===== src/rtl/decode_ctrl_stage.sv =====
// decode_ctrl_stage
//   Registered RV32I/RV64I decode/control stage between fetch and execute.
//   Each accepted instruction is decoded combinationally and the control word
//   is written into a 2-entry skid buffer. The outputs always show the buffer
//   head and read all-zero when the buffer is empty.
//
//   Optional feature: define DECODE_PERF_CNT_EN to build saturating counters
//   of accepted words and accepted illegal words. When it is undefined the
//   counter outputs are tied to zero.
//
// Ports
//   clk_i, cntrst_i        clock, synchronous active-high reset
//   flush_i                drop every buffered entry and the same-cycle input
//   in_valid_i/in_ready_o  input handshake (instr_i, pc_i)
//   out_valid_o/out_ready_i output handshake
//   pc_o                   PC of the head entry
//   I/S/SB/U/UJ_EN_o       immediate-format enables
//   RWR_EN_o               register write enable
//   BE_o/JALRE_o/UJE_o     branch / JALR / JAL redirect enables
//   ALUop_o, sgn_o, arth_o, word_o, illegal_o   ALU control and illegal flag
//   illegal_cnt_o, decoded_cnt_o                performance counters
module decode_ctrl_stage #(
  parameter int XLEN    = 64,
  parameter int PC_W    = 32,
  parameter int ALUOP_W = 6,
  parameter int CNT_W   = 16
) (
  input  logic               clk_i,
  input  logic               cntrst_i,
  input  logic               flush_i,
  input  logic               in_valid_i,
  output logic               in_ready_o,
  input  logic [31:0]        instr_i,
  input  logic [PC_W-1:0]    pc_i,
  output logic               out_valid_o,
  input  logic               out_ready_i,
  output logic [PC_W-1:0]    pc_o,
  output logic               I_EN_o,
  output logic               S_EN_o,
  output logic               SB_EN_o,
  output logic               U_EN_o,
  output logic               UJ_EN_o,
  output logic               RWR_EN_o,
  output logic               BE_o,
  output logic               JALRE_o,
  output logic               UJE_o,
  output logic [ALUOP_W-1:0] ALUop_o,
  output logic               sgn_o,
  output logic               arth_o,
  output logic               word_o,
  output logic               illegal_o,
  output logic [CNT_W-1:0]   illegal_cnt_o,
  output logic [CNT_W-1:0]   decoded_cnt_o
);

  localparam bit IS64 = (XLEN == 64);

  localparam logic [6:0] OPC_LOAD   = 7'b0000011;
  localparam logic [6:0] OPC_OPIMM  = 7'b0010011;
  localparam logic [6:0] OPC_OPIMMW = 7'b0011011;
  localparam logic [6:0] OPC_OP     = 7'b0110011;
  localparam logic [6:0] OPC_OPW    = 7'b0111011;
  localparam logic [6:0] OPC_STORE  = 7'b0100011;
  localparam logic [6:0] OPC_BRANCH = 7'b1100011;
  localparam logic [6:0] OPC_LUI    = 7'b0110111;
  localparam logic [6:0] OPC_AUIPC  = 7'b0010111;
  localparam logic [6:0] OPC_JAL    = 7'b1101111;
  localparam logic [6:0] OPC_JALR   = 7'b1100111;

  localparam logic [ALUOP_W-1:0] A_ADD  = ALUOP_W'(0);
  localparam logic [ALUOP_W-1:0] A_LINK = ALUOP_W'(9);
  localparam logic [ALUOP_W-1:0] A_SUB  = ALUOP_W'(10);
  localparam logic [ALUOP_W-1:0] A_PASS = ALUOP_W'(11);

  typedef struct packed {
    logic               i_en, s_en, sb_en, u_en, uj_en, rwr_en, be, jalre, uje;
    logic [ALUOP_W-1:0] aluop;
    logic               sgn, arth, word, illegal;
  } ctrl_t;

  typedef struct packed {
    logic [PC_W-1:0] pc;
    ctrl_t           ctrl;
  } entry_t;

  // func3 -> ALUop for register/immediate ALU ops; alt selects SUB/SRA.
  function automatic logic [ALUOP_W-1:0] alu_f3(input logic [2:0] f3, input logic alt);
    case (f3)
      3'd0:    alu_f3 = alt ? A_SUB : A_ADD;
      3'd1:    alu_f3 = ALUOP_W'(1);
      3'd2:    alu_f3 = ALUOP_W'(2);
      3'd3:    alu_f3 = ALUOP_W'(3);
      3'd4:    alu_f3 = ALUOP_W'(4);
      3'd5:    alu_f3 = alt ? ALUOP_W'(6) : ALUOP_W'(5);
      3'd6:    alu_f3 = ALUOP_W'(7);
      default: alu_f3 = ALUOP_W'(8);
    endcase
  endfunction

  logic [6:0] opc, f7;
  logic [2:0] f3;
  assign opc = instr_i[6:0];
  assign f3  = instr_i[14:12];
  assign f7  = instr_i[31:25];

  // Register specifiers and immediates are not part of the control word.
  logic unused_fields;
  assign unused_fields = ^{instr_i[24:15], instr_i[11:7]};

  // Full-width shift func7 check: on RV64 func7[0] is shamt[5].
  logic sh_lo, sh_hi;
  assign sh_lo = IS64 ? (f7[6:1] == 6'b000000) : (f7 == 7'b0000000);
  assign sh_hi = IS64 ? (f7[6:1] == 6'b010000) : (f7 == 7'b0100000);

  ctrl_t dec;
  logic  ill;

  always_comb begin
    dec = '0;
    ill = 1'b0;
    case (opc)
      OPC_LOAD: begin
        dec.i_en   = 1'b1;
        dec.rwr_en = 1'b1;
        dec.aluop  = A_ADD;
        dec.sgn    = (f3 <= 3'd2);
        ill        = (f3 == 3'd7) || (!IS64 && (f3 == 3'd3 || f3 == 3'd6));
      end
      OPC_OPIMM: begin
        dec.i_en   = 1'b1;
        dec.rwr_en = 1'b1;
        dec.arth   = (f3 == 3'd5) && sh_hi;
        dec.aluop  = alu_f3(f3, dec.arth);
        if (f3 == 3'd1)      ill = !sh_lo;
        else if (f3 == 3'd5) ill = !(sh_lo || sh_hi);
      end
      OPC_OPIMMW: begin
        dec.i_en   = 1'b1;
        dec.rwr_en = 1'b1;
        dec.word   = 1'b1;
        dec.arth   = (f3 == 3'd5) && (f7 == 7'b0100000);
        dec.aluop  = alu_f3(f3, dec.arth);
        // W shifts have a 5-bit shamt, so func7 is checked in full.
        case (f3)
          3'd0:    ill = !IS64;
          3'd1:    ill = !IS64 || (f7 != 7'b0000000);
          3'd5:    ill = !IS64 || !(f7 == 7'b0000000 || f7 == 7'b0100000);
          default: ill = 1'b1;
        endcase
      end
      OPC_OP, OPC_OPW: begin
        dec.rwr_en = 1'b1;
        dec.word   = (opc == OPC_OPW);
        dec.arth   = (f7 == 7'b0100000);
        dec.aluop  = alu_f3(f3, dec.arth);
        if (f7 == 7'b0000000)      ill = 1'b0;
        else if (dec.arth)         ill = !(f3 == 3'd0 || f3 == 3'd5);
        else                       ill = 1'b1;
        if (opc == OPC_OPW && !(IS64 && (f3 == 3'd0 || f3 == 3'd1 || f3 == 3'd5)))
          ill = 1'b1;
      end
      OPC_STORE: begin
        dec.s_en  = 1'b1;
        dec.aluop = A_ADD;
        ill       = (f3 > 3'd3) || (!IS64 && f3 == 3'd3);
      end
      OPC_BRANCH: begin
        dec.sb_en = 1'b1;
        dec.be    = 1'b1;
        dec.aluop = A_SUB;
        dec.sgn   = (f3 == 3'd4) || (f3 == 3'd5);
        ill       = (f3 == 3'd2) || (f3 == 3'd3);
      end
      OPC_LUI: begin
        dec.u_en   = 1'b1;
        dec.rwr_en = 1'b1;
        dec.aluop  = A_PASS;
      end
      OPC_AUIPC: begin
        dec.u_en   = 1'b1;
        dec.rwr_en = 1'b1;
        dec.aluop  = A_ADD;
      end
      OPC_JAL: begin
        dec.uj_en  = 1'b1;
        dec.uje    = 1'b1;
        dec.rwr_en = 1'b1;
        dec.aluop  = A_LINK;
      end
      OPC_JALR: begin
        dec.i_en   = 1'b1;
        dec.jalre  = 1'b1;
        dec.rwr_en = 1'b1;
        dec.aluop  = A_LINK;
        ill        = (f3 != 3'd0);
      end
      default: ill = 1'b1;
    endcase
    // Illegal words carry only the illegal flag.
    if (ill) begin
      dec         = '0;
      dec.illegal = 1'b1;
    end
  end

  // 2-entry skid buffer, ent[0] is the head.
  entry_t     ent [2];
  logic [1:0] cnt;
  logic       push, pop, wr_idx;

  assign in_ready_o  = (cnt != 2'd2);
  assign out_valid_o = (cnt != 2'd0);
  assign push        = in_valid_i && in_ready_o && !flush_i;
  assign pop         = out_valid_o && out_ready_i;
  // Slot for the new entry after any same-cycle shift of the head.
  assign wr_idx      = pop ? (cnt == 2'd2) : cnt[0];

  always_ff @(posedge clk_i) begin
    if (cntrst_i) begin
      cnt    <= 2'd0;
      ent[0] <= '0;
      ent[1] <= '0;
    end else if (flush_i) begin
      cnt <= 2'd0;
    end else begin
      if (pop)  ent[0] <= ent[1];
      if (push) ent[wr_idx] <= '{pc: pc_i, ctrl: dec};
      cnt <= cnt + 2'(push) - 2'(pop);
    end
  end

  entry_t head;
  assign head = out_valid_o ? ent[0] : '0;

  assign pc_o      = head.pc;
  assign I_EN_o    = head.ctrl.i_en;
  assign S_EN_o    = head.ctrl.s_en;
  assign SB_EN_o   = head.ctrl.sb_en;
  assign U_EN_o    = head.ctrl.u_en;
  assign UJ_EN_o   = head.ctrl.uj_en;
  assign RWR_EN_o  = head.ctrl.rwr_en;
  assign BE_o      = head.ctrl.be;
  assign JALRE_o   = head.ctrl.jalre;
  assign UJE_o     = head.ctrl.uje;
  assign ALUop_o   = head.ctrl.aluop;
  assign sgn_o     = head.ctrl.sgn;
  assign arth_o    = head.ctrl.arth;
  assign word_o    = head.ctrl.word;
  assign illegal_o = head.ctrl.illegal;

`ifdef DECODE_PERF_CNT_EN
  logic [CNT_W-1:0] ill_cnt, dec_cnt;

  // Saturating; only reset clears them, flush does not.
  always_ff @(posedge clk_i) begin
    if (cntrst_i) begin
      ill_cnt <= '0;
      dec_cnt <= '0;
    end else if (push) begin
      if (dec_cnt != '1)                 dec_cnt <= dec_cnt + 1'b1;
      if (dec.illegal && ill_cnt != '1)  ill_cnt <= ill_cnt + 1'b1;
    end
  end

  assign illegal_cnt_o = ill_cnt;
  assign decoded_cnt_o = dec_cnt;
`else
  assign illegal_cnt_o = '0;
  assign decoded_cnt_o = '0;
`endif

endmodule


===== config.mk =====
export PLATFORM = ihp-sg13g2
export DESIGN_NAME = decode_ctrl_stage
export DESIGN_NICKNAME = d
export VERILOG_FILES = /design/src/rtl/decode_ctrl_stage.sv
export SDC_FILE = /design/constraint.sdc
export NUM_CORES = 1
export LEC_CHECK = 0
export ABC_CLOCK_PERIOD_IN_PS = 2800
export BUFFER_PORTS_ARGS = -buffer_cell sg13g2_buf_2
export CORE_ASPECT_RATIO = 1.75
export CORE_UTILIZATION = 59
export DETAILED_ROUTE_END_ITERATION = 12
export PLACE_DENSITY = 0.86
export SLEW_MARGIN = 20
export SYNTH_ARGS = -nofsm -noshare
export SYNTH_HDL_FRONTEND = slang
export SYNTH_SLANG_ARGS = --single-unit

===== constraint.sdc =====
create_clock -name clk_i -period 2.8 [get_ports clk_i]
set_clock_uncertainty 0.1 [all_clocks]
set_input_delay 0.42 -clock clk_i [delete_from_list [all_inputs] [get_ports clk_i]]
set_output_delay 0.42 -clock clk_i [all_outputs]
set_load 0.01 [all_outputs]

==> impl_results.md <==
- Outcome: finished, violations left
- Failing checks: max-fanout violations
- CTS max path bufs: 2
- Die width: 134 µm
- Total number of yosys warnings: 1
- Root Driver: buf_8
- Detailed Routing Iterations Pass 1: 4
- Finished Core Util: 0.735
- Internal power: 0.00284 W
- Fin Setup TNS: 0 ns
- Die height: 208 µm
- Power density over cell area: 275 nW/µm²
- Core area: 16700 µm²
- Crit end category: output port
- Setup Crit Path Kind: flop to output port
- Worst-margin pin slew: 0.342 ns
- Combinational power share: 0.064
- FP Rows: 45
- Register area share after synthesis: 0.464
- GR Overflow Total: 0
- Final min period: 2.11 ns
- RSZ-0062 raised after global routing: false
- Post-DP Area: 11500 µm²
- Power share of the clock group: 0.367
- Final net count: 1020
- Top cells by area, synth: dfrbpq_1 46%, o21ai_1 7.7%, nand2_1 7.2%
- Pleak: 335 nW
- Crit share post-route: 0.755
- Hold buffer count at cts: 0
- Clock latency on the worst-skew pair: 0.29 ns
- Hold Crit Class: flop to flop
- Worst VDD drop: 2.41 mV
- Post-route ant nets: 0
- Metal4 Wirelength: 1.15 mm
- Most frequent cells in the layout: 105 x buf_2, 101 x nand2_1, 96 x dfrbpq_1, 96 x tiehi, 88 x nor2_1
- CTS sink cnt: 96
- Number of port buffers: 104
- R2r setup slk: 0.82 ns
- FF+latch count, synth: 96
- Worst Path Arrival: 1.59 ns
- Final Hold Fails: 0
- Vias per inst: 5.47
- DR WL Metal3: 7.51 mm
- Worst-path clk slew: 0.03 ns
- Pin count of the biggest net entering global routing: 17
- Max-slew violation count: 0
- Setup Buffers After CTS: 0
- H-tree depth: 4
- GRT Total Usage: 0.103
- Total power: 0.00338 W
- Worst Setup SP: cnt[0]$_SDFF_PP0_
- Ant. Diodes: 0
- CP required: 2.28 ns
- Max-fanout violation count: 1
- Commonest non-fill, non-tap cell in the layout: buf_2
- Initial core utilization: 0.605
- CTS Buf Count: 17
- Final RePlAce weighted congestion: 0.558
- Final Cell Area: 12300 µm²
- CP Max Fanout: 8
- Num ports: 154
- WHS: 0.189 ns
- Post-route DRC: 0
- Wire length per cell: 21.9 µm
- FF-to-FF End: ent[0][24]$_DFFE_PP_
- Post-synthesis cell count: 726
- Final WL: 20.8 mm
- CP Launch Type: flop
- CP Capture Point: pc_o[5]
- Post-Syn Area per Cell: 13.9 µm²
- Maxcap violations: 0
- Sequential fraction of design power: 0.569
- Cts repair resizes: 0
- Library cells used by synthesis: 34
- Sw frac: 0.160
- Vias: 5193
- R2R Path Start: cnt[0]$_SDFF_PP0_
- Die ar.: 27900 µm²
- Wire length on Metal2: 12.1 mm
- Area Overhead vs Synth: 21.4%
- Cell taking the most area after synthesis: dfrbpq_1
- Fmax: 473 MHz
- Vias in the first global route: 4994
- CTS tree: done
- N_taps: 0
- Post-Syn Area: 10100 µm²
- Sw Pwr: 0.000540 W
- First-pass GRT wire length: 32.4 mm
- Setup-failing EPs final: 0
- Area share of the largest cell type after synthesis: 0.464
- Fraction of layout cells with a size suffix above 1: 0.138
- Initial DRC count: 414
- Post-DP HPWL: 16.9 mm
- Initial antenna violation count: 0
- R2R depth: 10
- Slew margin rel.: 0.863
-- cell type report --
type,count,area [µm²]
Multi-Input combinational cell,480,4160
Tie cell,130,943
Sequential cell,96,4700
Clock buffer,17,749
Fill cell,827,4440
Inverter,52,283
Timing Repair Buffer,174,1450
-- registers in the layout (all words and copies together), names as in the netlist --
| register | count |
|---|---|
| cnt | 2 |
| ent | 94 |
-- worst min path at each step --
stage,startpoint,endpoint,slack (ns),depth (start not counted)
3_5_place_dp,ent[1][4]$_SDFFCE_PN0P_,ent[1][4]$_SDFFCE_PN0P_,0.18,2
3_3_place_gp,ent[1][6]$_SDFFCE_PN0P_,ent[1][6]$_SDFFCE_PN0P_,0.17,2
5_1_grt,pc_i[19],ent[1][38]$_SDFFCE_PN0P_,0.18,3
6_report,ent[1][4]$_SDFFCE_PN0P_,ent[1][4]$_SDFFCE_PN0P_,0.19,2
4_1_cts,pc_i[19],ent[1][38]$_SDFFCE_PN0P_,0.18,3
2_1_floorplan,ent[1][11]$_SDFFCE_PN0P_,ent[1][11]$_SDFFCE_PN0P_,0.16,2
-- power by group through the flow --
| stage | Combinational, W | Sequential (W) | Clock [W] |
|---|---|---|---|
| final | 0.000217 | 0.00192 | 0.00124 |
| after global routing | 0.000242 | 0.00192 | 0.00131 |
| after global placement | 0.000201 | 0.00194 | 0 |
| after floorplan | 0.000157 | 0.00193 | 0 |
| after detailed placement | 0.000208 | 0.00194 | 0 |
| after CTS | 0.000210 | 0.00192 | 0.00126 |
-- through the flow --
step	instances	setup WS (ns)
detailed placement	932	0.835
floorplan	854	1.28
global placement	932	0.858
global route	949	0.543
finish	949	0.686
CTS	949	0.647
-- synthesized netlist by cell type --
| master | instances |
|---|---|
| buf_1 | 62 |
| nand2_1 | 101 |
| nor2_1 | 88 |
| a22oi_1 | 1 |
| or2_1 | 2 |
| a21o_1 | 3 |
| nand2_2 | 1 |
| and2_1 | 19 |
| or4_1 | 1 |
| nand3_1 | 6 |
| o21ai_1 | 86 |
| inv_1 | 52 |
| tielo | 1 |
| a221oi_1 | 4 |
| and3_1 | 4 |
| nand2b_2 | 1 |
| nand2b_1 | 10 |
| a21oi_1 | 75 |
| and4_2 | 2 |
| xor2_1 | 1 |
| tiehi | 1 |
| nor2_2 | 2 |
| mux2_1 | 2 |
| nor3_1 | 52 |
| nor4_1 | 4 |
| nor3_2 | 2 |
| or2_2 | 1 |
| buf_4 | 8 |
| buf_2 | 15 |
| dfrbpq_1 | 96 |
| buf_8 | 11 |
| nand3b_1 | 5 |
| nor2b_1 | 3 |
| nand4_1 | 4 |
-- metal layers --
metal	track usage	part of all wire	up-vias
Metal1	-	-	2735
Metal2	0.302	0.58	2265
Metal3	0.126	0.36	193
Metal4	0.00554	0.055	0
Metal5	0	0	-
-- cells by family after synthesis --
group,after synthesis,synth area share
and+or+nand+nor,308,0.251
AOI/OAI and AO/OA,169,0.155
buffers and inverters,148,0.123
DFF,96,0.464
muxes,2,0.00358
other,2,0.00143
xor gates and xnor gates,1,0.00143
-- critical path, stage by stage, from the launching register on --
cell and delay [ns]:
dfrbpq_1 0.23, nor2_2 0.12, buf_1 0.23, buf_1 0.21, buf_1 0.17, buf_1 0.19, nor2_1 0.06, buf_2 0.09
Power figures use the tool's default switching activity.
